===== src/rtl/sd_command_controller.sv =====
// SD SPI-mode command sequencer: decodes receiver frames, tracks init state, streams R1/R3/R7 responses.
// Define SD_APP_CMD_EN for CMD55/ACMD41 initialisation; otherwise CMD1 drives initialisation.
module sd_command_controller #(
  parameter int          INIT_POLLS = 2,
  parameter logic [23:0] OCR_VDD    = 24'hFF8000
) (
  input  logic        clock,
  input  logic        reset,
  input  logic        io_ArgumentReadFinished,
  input  logic        io_ReadSuccess,
  input  logic [5:0]  io_Command,
  input  logic [31:0] io_CommandArgument,
  output logic        io_RespValid,
  input  logic        io_RespReady,
  output logic [7:0]  io_RespByte,
  output logic        io_RespLast,
  output logic        io_ReadReq,
  output logic [31:0] io_ReadAddr,
  output logic        io_InIdle,
  output logic        io_Dropped,
  output logic [2:0]  io___state
);
  typedef enum logic [2:0] {
    WAIT   = 3'd0,
    DECODE = 3'd1,
    NCR    = 3'd2,
    R1     = 3'd3,
    TAIL   = 3'd4
  } state_t;

  localparam logic [7:0] POLL_MAX = 8'(INIT_POLLS);

  state_t      state_q, state_d;
  logic        arf_q;
  logic [5:0]  cmd_q, cmd_d;
  logic [11:0] arg_q, arg_d;
  logic        rs_q, rs_d;
  logic        idle_q, idle_d;
  logic [7:0]  polls_q, polls_d;
  logic [7:0]  r1_q, r1_d;
  logic [31:0] tail_q, tail_d;
  logic        has_tail_q, has_tail_d;
  logic [1:0]  idx_q, idx_d;
  logic        req_q, req_d;
  logic [31:0] addr_q, addr_d;
  logic        drop_q, drop_d;
  logic        rise;
  logic        init_cmd;

  assign rise = io_ArgumentReadFinished & ~arf_q;

`ifdef SD_APP_CMD_EN
  logic app_q, app_d;
  assign init_cmd = (cmd_q == 6'd41) && app_q;
`else
  assign init_cmd = (cmd_q == 6'd1);
`endif

  always_comb begin
    state_d      = state_q;
    cmd_d        = cmd_q;
    arg_d        = arg_q;
    rs_d         = rs_q;
    idle_d       = idle_q;
    polls_d      = polls_q;
    r1_d         = r1_q;
    tail_d       = tail_q;
    has_tail_d   = has_tail_q;
    idx_d        = idx_q;
    addr_d       = addr_q;
    req_d        = 1'b0;
    drop_d       = rise && (state_q != WAIT);
`ifdef SD_APP_CMD_EN
    app_d        = app_q;
`endif
    io_RespValid = 1'b0;
    io_RespByte  = 8'hFF;
    io_RespLast  = 1'b0;
    case (state_q)
      WAIT: begin
        if (rise) begin
          cmd_d   = io_Command;
          arg_d   = io_CommandArgument[11:0];
          rs_d    = io_ReadSuccess;
          state_d = DECODE;
          // Idle only changes in DECODE, so the read request can be issued straight off the edge.
          if (io_ReadSuccess && io_Command == 6'd17 && !idle_q) begin
            req_d  = 1'b1;
            addr_d = io_CommandArgument;
          end
        end
      end
      DECODE: begin
        state_d    = NCR;
        idx_d      = 2'd0;
        has_tail_d = 1'b0;
        tail_d     = 32'h0;
        r1_d       = {7'b0, idle_q};
        if (!rs_q) begin
          r1_d = {4'b0, 1'b1, 2'b0, idle_q};
        end else begin
`ifdef SD_APP_CMD_EN
          app_d = 1'b0;
`endif
          if (init_cmd) begin
            if (polls_q < POLL_MAX) begin
              polls_d = polls_q + 8'd1;
              r1_d    = 8'h01;
            end else begin
              idle_d = 1'b0;
              r1_d   = 8'h00;
            end
          end else begin
            case (cmd_q)
              6'd0: begin
                idle_d  = 1'b1;
                polls_d = 8'd0;
                r1_d    = 8'h01;
              end
              6'd8: begin
                has_tail_d = 1'b1;
                tail_d     = {20'h0, arg_q};
              end
              6'd16: ;
              6'd17: r1_d[2] = idle_q;
              6'd58: begin
                has_tail_d = 1'b1;
                tail_d     = {~idle_q, ~idle_q, 6'b0, OCR_VDD};
              end
`ifdef SD_APP_CMD_EN
              6'd55: app_d = 1'b1;
`endif
              default: r1_d[2] = 1'b1;
            endcase
          end
        end
      end
      NCR: begin
        io_RespValid = 1'b1;
        if (io_RespReady) state_d = R1;
      end
      R1: begin
        io_RespValid = 1'b1;
        io_RespByte  = r1_q;
        io_RespLast  = !has_tail_q;
        if (io_RespReady) state_d = has_tail_q ? TAIL : WAIT;
      end
      TAIL: begin
        io_RespValid = 1'b1;
        io_RespByte  = tail_q[31:24];
        io_RespLast  = (idx_q == 2'd3);
        if (io_RespReady) begin
          tail_d = {tail_q[23:0], 8'h00};
          idx_d  = idx_q + 2'd1;
          if (idx_q == 2'd3) state_d = WAIT;
        end
      end
      default: state_d = WAIT;
    endcase
  end

  always_ff @(posedge clock or posedge reset) begin
    if (reset) begin
      state_q    <= WAIT;
      arf_q      <= 1'b0;
      cmd_q      <= 6'd0;
      arg_q      <= 12'd0;
      rs_q       <= 1'b0;
      idle_q     <= 1'b1;
      polls_q    <= 8'd0;
      r1_q       <= 8'h00;
      tail_q     <= 32'h0;
      has_tail_q <= 1'b0;
      idx_q      <= 2'd0;
      req_q      <= 1'b0;
      addr_q     <= 32'h0;
      drop_q     <= 1'b0;
`ifdef SD_APP_CMD_EN
      app_q      <= 1'b0;
`endif
    end else begin
      state_q    <= state_d;
      arf_q      <= io_ArgumentReadFinished;
      cmd_q      <= cmd_d;
      arg_q      <= arg_d;
      rs_q       <= rs_d;
      idle_q     <= idle_d;
      polls_q    <= polls_d;
      r1_q       <= r1_d;
      tail_q     <= tail_d;
      has_tail_q <= has_tail_d;
      idx_q      <= idx_d;
      req_q      <= req_d;
      addr_q     <= addr_d;
      drop_q     <= drop_d;
`ifdef SD_APP_CMD_EN
      app_q      <= app_d;
`endif
    end
  end

  assign io_ReadReq  = req_q;
  assign io_ReadAddr = addr_q;
  assign io_InIdle   = idle_q;
  assign io_Dropped  = drop_q;
  assign io___state  = state_q;
endmodule


===== config.mk =====
export PLATFORM = ihp-sg13g2
export DESIGN_NAME = sd_command_controller
export DESIGN_NICKNAME = d
export VERILOG_FILES = /design/src/rtl/sd_command_controller.sv
export SDC_FILE = /design/constraint.sdc
export NUM_CORES = 1
export LEC_CHECK = 0
export ABC_AREA = 1
export BUFFER_PORTS_ARGS = -buffer_cell sg13g2_buf_2
export CAP_MARGIN = 20
export CORE_AREA = 18 18 208 211
export DETAILED_ROUTE_END_ITERATION = 8
export DIE_AREA = 0 0 226 229
export SLEW_MARGIN = 30
export SYNTH_ARGS = -nofsm -noshare
export SYNTH_HDL_FRONTEND = slang
export SYNTH_SLANG_ARGS = --single-unit
export TNS_END_PERCENT = 1

===== constraint.sdc =====
create_clock -name clock -period 3 [get_ports clock]
set_input_delay 0.6 -clock clock [delete_from_list [all_inputs] [get_ports clock]]
set_output_delay 0.6 -clock clock [all_outputs]
set_load 0.01 [all_outputs]

== Word level (Yosys, flattened, before mapping) ==
Cells that the tools add are included.

* Register bits after elaboration: 109
* Bits of input ports: 43
* Output and inout bits: 48

* Add/subtract/negate cells: 2
* $lt $le $gt $ge: 1
* Eq/ne operators: 18
* Muxes and demuxes: 34
* Bitwise gates (word level): 3
* Reductions and logical operators: 19

{| class="wikitable"
|+ Operators by type and width
! operator !! count
|-
| $pmux W32 S2 || 2
|-
| $mux W32 || 3
|-
| $mux W8 || 5
|-
| $eq A6 B5 Y1 const B || 3
|-
| $mux W3 || 6
|-
| $pmux W8 S2 || 1
|-
| $pmux W3 S5 || 1
|-
| $mux W1 || 12
|-
| $ne A2 B2 Y1 const B || 6
|-
| $add A8 B1 Y8 const B || 1
|-
| $lt A8 B2 Y1 const B || 1
|-
| $reduce_and A4 Y1 || 2
|-
| $eq A3 B2 Y1 const B || 2
|-
| $eq A6 B1 Y1 const B || 1
|-
| $eq A6 B4 Y1 const B || 1
|-
| $eq A6 B6 Y1 const B || 1
|-
| $logic_not A6 Y1 || 1
|-
| $reduce_and A5 Y1 || 1
|-
| $pmux W1 S2 || 2
|-
| $pmux W2 S2 || 1
|-
| $reduce_and A2 Y1 || 2
|-
| $reduce_bool A2 Y1 || 2
|-
| $reduce_or A4 Y1 || 1
|-
| $eq A3 B1 Y1 const B || 1
|-
| other kinds (14) || 18
|}

== Depth between registers and ports, before layout ==
Gate-level depths: netlist of the first run.

* Word-level depth: 6
* Mapped depth: 8
* Gate-level depth less buffers: 8

== Worst setup path before layout of the first run ==
Ideal clock, no wire load.

* Path type: register to output
* From: register state_q[1], in the netlist io___state[1]
* To: output io_RespByte[1]
* Data arrival time: 798 ps
* Data required time: 2400 ps
* Path slack: 1602 ps
* Cell stages (with the launch flop): 6
* Buffers on the path: 1
* Cell sequence: dfrbpq_1 nor2_1 nand2_2 inv_1 buf_1 a21oi_1

* Longest elaborated chain between the ends: 2

{| class="wikitable"
|+ Ends and longest elaborated chain
! what !! RTL line !! source
|-
| start: declaration || 33 || <nowiki>state_t state_q, state_d;</nowiki>
|-
| start signal: assignment || 182 || <nowiki>state_q <= state_d;</nowiki>
|-
| $eq A3 B3 Y1 or $eq A3 B2 Y1 (tied branches) || 79 || <nowiki>case (state_q)</nowiki>
|-
| $pmux W8 S2 (*) || 79 ||
|-
| end: declaration || 15 || <nowiki>output logic [7:0] io_RespByte,</nowiki>
|}

Every way passes the cells marked *; elsewhere a longest branch is shown, timed or not.

== Final worst setup path of the first run ==
* From: register state_q[1], in the netlist io___state[1]
* To: output io_RespByte[0]

Same word-level chain as after synthesis.

==> summary.txt, run 1 <==
Floorplanning
  • Num rows: 50
  • Die width: 226 µm
  • Starting density of the core: 22.8%
  • TAP cells: 0
  • Core ar.: 35800 µm²
  • IO Pins: 91
  • Die H: 229 µm
  • Die area: 51800 µm²

Synthesis
  • Post-synth top area share: 62.3%
  • Area leader, netlist: dfrbpq_1
  • Mux cell area share after synthesis: 0%
  • Synthesized Nets: 543
  • Simple-gate portion of the synthesized area: 18.4%
  • Most frequent cell after synthesis: nand2_1
  • Count of cell types in the netlist: 20
  • Part of the Yosys area used for sequential elements: 62.3%
  • Compound-Gate Fraction of Synth Area: 12.0%
  • Commonest cells in the netlist: 109 x nand2_1, 104 x dfrbpq_1, 77 x inv_1
  • Largest family of logic cells by synthesized area: simple AND/OR/NAND/NOR gates
  • Synth warn: 1
  • Cell Area, Synth: 8180 µm²
  • Syn Inst Count: 500
  • Syn_area_per_cell: 16.4 µm²
  • Largest cells by area after synthesis: dfrbpq_1 62%, nand2_1 9.7%, o21ai_1 8.0%
  • XOR/XNOR Fraction of Synth Area: 0.177%
  • Yosys reg bits: 104
  • Primary FF master, synth: dfrbpq_1

Timing
  • Hold Violations, Final: 0
  • Final Critical Period: 1920 ps
  • F_max: 520 MHz
  • Sum Neg Setup Slack: 0 ps
  • Slew HR: 90.2%
  • RSZ-0062 raised after global routing: false
  • Slew @ Worst Pin: 246 ps
  • Final Max Tran Viols: 0
  • Final Setup Violations: 0
  • Part of the cycle the worst path needs: 64.1%
  • Final Skew: 5.72 ps
  • Pins over their fanout limit: 1

Power and ir drop
  • Worst VDD drop: 6650 µV
  • LEAKAGE: 1660 nW
  • Pwr Density: 406 nW/µm²

Critical path
  • CP arrival: 1320 ps
  • Bufs and invs on worst path: 3
  • Worst EP required: 2400 ps
  • Family with the most delay on the worst path: buffers and inverters
  • Critical path depth: 6
  • Cell breakdown of the critical path: nor2_1, nand2_2, buf_1, buf_1, o21ai_1, buf_2
  • Crit-path most repeated cell: buf_1
  • Setup CP Type: reg2out
  • Critical path endpoint category: output port
  • Worst-path maximum fanout: 8
  • Startpoint types: flop
  • Register-to-Register Path Depth: 10
  • Slowest stage cell, crit path: dfrbpq_1
  • CP peak stage delay: 250 ps

Global routing
  • First-pass GRT wire length: 22700 µm
  • GRT Total Usage: 3.92%
  • Grt ovf: 0
  • Initial antenna violation count: 0
  • Largest net degree at the start of global routing: 17
  • Vias in the first global route: 3697

Routing
  • Metal3 Wirelength: 7680 µm
  • Vias per cell: 5.23
  • Iter 0 DRT Violations: 112
  • DR top layer: Metal4
  • WL Metal4: 65 µm
  • DRT Metal2 WL: 6800 µm
  • Remaining DRCs: 0
  • Wire per inst: 22.6 µm
  • 1st-pass router iterations: 4
  • Post-route ant nets: 0
  • Drt total wl: 14500 µm
  • Via Count: 3357

Clocking
  • Clock sinks: 104
  • Worst-Skew Late Latency: 300 ps
  • Setup repair bufs after CTS: 0
  • CTS root buffer: buf_8
  • Post-CTS Hold Buffers: 0
  • TritonCTS Buffers: 17
  • Htree depth: 4
  • Clock buffer depth: 2
  • Clk slew on worst S/H paths: 30 ps
  • CTS tree: done
  • PostCTS Resize Cnt: 0

Hold path
  • Hold crit path type: reg2reg
  • Hold Path Stages: 1

Outcome
  • Failing checks: max-fanout violations
  • Status: finished, violations left

Placed design
  • PortBufs: 90
  • HPWL Detailed: 11700 µm
  • RePlAce Congestion: 0.564

Layout
  • N_diodes: 0
  • Area grow syn2layout: 21.8%
  • Nets: 679
  • Fraction of layout cells with a size suffix above 1: 18.4%
  • Util after Layout: 27.8%

Flow run
  • Max-Cap Viols: 0
[path summary, 6_finish.rpt]
check / slack, ps / end / startpoint
worst max-delay path: 1080 / io_RespByte[0] / io___state[1]$_DFFE_PP0P_
worst min-delay path: 280 / polls_q[2]$_DFFE_PP0P_ / polls_q[2]$_DFFE_PP0P_
worst max register to register: 1450 / tail_q[20]$_DFFE_PP0P_ / io___state[1]$_DFFE_PP0P_
worst min register to register: 280 / polls_q[2]$_DFFE_PP0P_ / polls_q[2]$_DFFE_PP0P_
max in group asynchronous: 1660 / tail_q[1]$_DFFE_PP0P_ / reset
min in group asynchronous: 590 / rs_q$_DFFE_PP0P_ / reset
[routing by layer]
metal | vias to the layer above | track usage, %
Metal1 | 1935 | -
Metal2 | 1404 | 8.21
Metal3 | 18 | 7.51
Metal4 | 0 | 0
Metal5 | - | 0
[stage by stage]
stage / instance area, µm² / hold slack (ps) / instances / setup slack (ps) / power, mW
6_report: 9960 / 276 / 642 / 1080 / 4.05
2_1_floorplan: 8180 / 260 / 500 / 404 / 2.68
5_1_grt: 9960 / 288 / 642 / 888 / 4.23
3_3_place_gp: 9170 / 270 / 617 / 1140 / 2.86
4_1_cts: 9960 / 280 / 642 / 1030 / 4.08
3_5_place_dp: 9170 / 272 / 617 / 1070 / 2.88
[logic make-up after synthesis]
family                 after synthesis
XOR/XNOR                             1
AO/OA/AOI/OAI                      108
buffers and inverters               97
AND/OR/NAND/NOR                    190
flip-flops                         104
[where the power goes]
group	switching, mW	internal (mW)	total (mW)
clock	0.392	0.806	1.20
combinational	0.344	0.203	0.547
sequential	0.0856	2.21	2.30
total	0.821	3.22	4.05
[area by class of cell]
type	count	area (µm²)
Multi-Input combinational cell	299	2500
Clock inverter	8	43.5
Clock buffer	17	749
Sequential cell	104	5090
Timing Repair Buffer	135	1140
Inverter	79	434
Fill cell	2430	25900
[cells in the final DEF (no fill, tap or decap)]
cell type	count
nand2_2	2
nand2_1	109
buf_2	90
inv_2	2
buf_16	16
nor2_2	4
dfrbpq_1	104
xnor2_1	1
a21oi_1	34
nor3_2	3
nand2b_1	4
nand3_1	18
a22oi_1	2
nor3_1	4
and2_1	6
nor2b_1	7
inv_1	85
nor2_1	32
o21ai_1	72
buf_8	1
nor4_1	1
buf_1	45
[worst register-to-register path: cells and delay by family, from the launching register on]
family	cells	stage delay [ps]
flops	1	250
buf+inv	4	570
compound gates	1	60
simple gates	5	520
[flip-flops by register name, summed over array words and instances, names as in the netlist]
register,count
io_ReadAddr,32
tail_q,32
arg_q,12
polls_q,8
cmd_q,6
io___state,3
r1_q,3
idx_q,2
arf_q,1
has_tail_q,1
io_Dropped,1
io_InIdle,1
io_ReadReq,1
rs_q,1
Note: power is estimated with default switching activity, not from simulation.
==> run 2, diff against run 1 <==
==> constraint.sdc (replaced) <==
create_clock -name clock -period 1.6 [get_ports clock]
set_input_delay 0.32 -clock clock [delete_from_list [all_inputs] [get_ports clock]]
set_output_delay 0.32 -clock clock [all_outputs]
set_load 0.01 [all_outputs]
==> run 2 against run 1 <==
The run still ends with max-fanout violations unresolved. Design area rose by 0.95%. Clock skew rose by 1.5 ps. Power rose by 89%. Die area did not move. Wire length rose by 3.5%. Sequential power rose by 87%. Critical path type unchanged. Critical endpoint is now io_RespByte[2]. Highest routed layer unchanged.
==> summary.txt, run 2 (same netlist as run 1, synthesis figures left out) <==
Hold path
  • Hold crit path type: in2reg

Critical path
  • Worst-path maximum fanout: 8
  • Startpoint types: flop
  • CP arrival: 1150 ps
  • Critical path endpoint category: output port
  • Setup CP Type: reg2out
  • Worst EP required: 1280 ps

Timing
  • Slew HR: 89.7%
  • Final Setup Violations: 0
  • F_max: 681 MHz
  • Final Skew: 7.22 ps
  • Hold Violations, Final: 0
  • RSZ-0062 raised after global routing: true
  • Final Critical Period: 1470 ps
  • Part of the cycle the worst path needs: 91.8%
  • Slew @ Worst Pin: 258 ps
  • Pins over their fanout limit: 1
  • Sum Neg Setup Slack: 0 ps
  • Final Max Tran Viols: 0
  • Fin worst setup slack: 130 ps

Global routing
  • First-pass GRT wire length: 23400 µm
  • Initial antenna violation count: 0
  • Vias in the first global route: 3788
  • Largest net degree at the start of global routing: 17
  • Grt ovf: 0
  • GRT Total Usage: 4.01%

Placed design
  • HPWL Detailed: 12000 µm
  • PortBufs: 90
  • Worst slack at placement: 31.3 ps
  • RePlAce Congestion: 0.551

Power and ir drop
  • Pwr Density: 759 nW/µm²
  • Pwr Total: 7.63 mW
  • Clock Power Share: 29.6%
  • Net Sw Power: 1.56 mW
  • Flop pwr share: 56.5%
  • Combinational fraction of design power: 13.9%
  • Int Power: 6.07 mW
  • Switching Share: 20.5%
  • Worst VDD drop: 30000 µV
  • LEAKAGE: 1660 nW

Routing
  • 1st-pass router iterations: 4
  • Remaining DRCs: 0
  • Via Count: 3504
  • Wire per inst: 23.1 µm
  • Drt total wl: 15100 µm
  • Post-route ant nets: 0
  • Iter 0 DRT Violations: 118
  • Vias per cell: 5.38

Outcome
  • Failing checks: max-fanout violations
  • Status: finished, violations left

Clocking
  • Clock buffer depth: 2
  • Clock sinks: 104
  • TritonCTS Buffers: 17
  • CTS tree: done
  • Post-CTS Hold Buffers: 0
  • Clk slew on worst S/H paths: 30 ps
  • Htree depth: 4
  • Worst-Skew Late Latency: 300 ps
  • CTS root buffer: buf_8

Layout
  • Fraction of layout cells with a size suffix above 1: 19.5%
  • Area grow syn2layout: 22.9%
  • Fillers: 2414
  • Commonest non-fill, non-tap cells in the layout: 108 x nand2_1, 104 x dfrbpq_1, 95 x buf_2
  • N_diodes: 0
  • Commonest non-fill, non-tap cell in the layout: nand2_1
  • Nets: 688

Floorplanning
  • TAP cells: 0
  • Starting density of the core: 22.8%
  • Num rows: 50
  • Die area: 51800 µm²
  • Core ar.: 35800 µm²
  • IO Pins: 91
  • Die width: 226 µm
  • Die H: 229 µm

Flow run
  • Max-Cap Viols: 0
## run 2: cell count changes in the layout (fill, tap and decap cells not counted), sizes merged
cell | before | now
buf | 152 | 161
## run 2: path summary, 6_finish.rpt
check	depth (start not counted)	to	startpoint	slack, ps
worst min-delay path	1	arf_q$_DFF_PP0_	io_ArgumentReadFinished	120
max in group asynchronous	4	tail_q[16]$_DFFE_PP0P_	reset	860
min in group asynchronous	2	io_InIdle$_DFFE_PP1P_	reset	290
worst min register to register	1	polls_q[3]$_DFFE_PP0P_	polls_q[3]$_DFFE_PP0P_	280
worst max register to register	7	io_ReadAddr[29]$_DFFE_PP0P_	io___state[2]$_DFFE_PP0P_	230
worst max-delay path	5	io_RespByte[2]	io___state[1]$_DFFE_PP0P_	130
## run 2: repair_timing
action                     4_1_cts  5_1_grt
pin swaps                        1        0
hold endpoints to repair         0        0
setup endpoints to repair        1       10
resized for setup                0        1
setup buffers                    2        5
## run 2: area by class of cell
class / instances / area, µm² / area share, %
Multi-Input combinational cell: 299 / 2500 / 24.9
Inverter: 79 / 435 / 4.33
Clock buffer: 17 / 749 / 7.45
Timing Repair Buffer: 144 / 1230 / 12.2
Sequential cell: 104 / 5090 / 50.6
Clock inverter: 8 / 43.5 / 0.433
## run 2: power groups by stage
stage / registers, mW / logic [mW] / clock network [mW]
after floorplan: 4.31 / 0.704 / 0
after global placement: 4.34 / 1.04 / 0
after detailed placement: 4.34 / 1.05 / 0
after CTS: 4.31 / 1.08 / 2.32
after global routing: 4.35 / 1.23 / 2.40
final: 4.31 / 1.06 / 2.26
## run 2: metrics by stage
| stage | util (%) | area, µm² | hold slack, ps | instances |
|---|---|---|---|---|
| after detailed placement | 25.7 | 9200 | 272 | 619 |
| after global routing | 28.1 | 10100 | 91.0 | 651 |
| after CTS | 28.0 | 10000 | 102 | 646 |
| after global placement | 25.7 | 9200 | 269 | 619 |
| final | 28.1 | 10100 | 119 | 651 |
| after floorplan | - | 8180 | 260 | 500 |
## run 2: layer usage
layer   vias up  track usage (%)  wire length [µm]
Metal1     1956                -                 -
Metal2     1515             8.30              6740
Metal3       33             7.75              8050
Metal4        0                0               265
Metal5        -                0                 0
## run 2: critical path, cell delays in order (launching register included)
cell and delay (ps):
dfrbpq_1 270, nand3_1 170, buf_4 130, o21ai_1 100, o21ai_1 90, buf_2 100
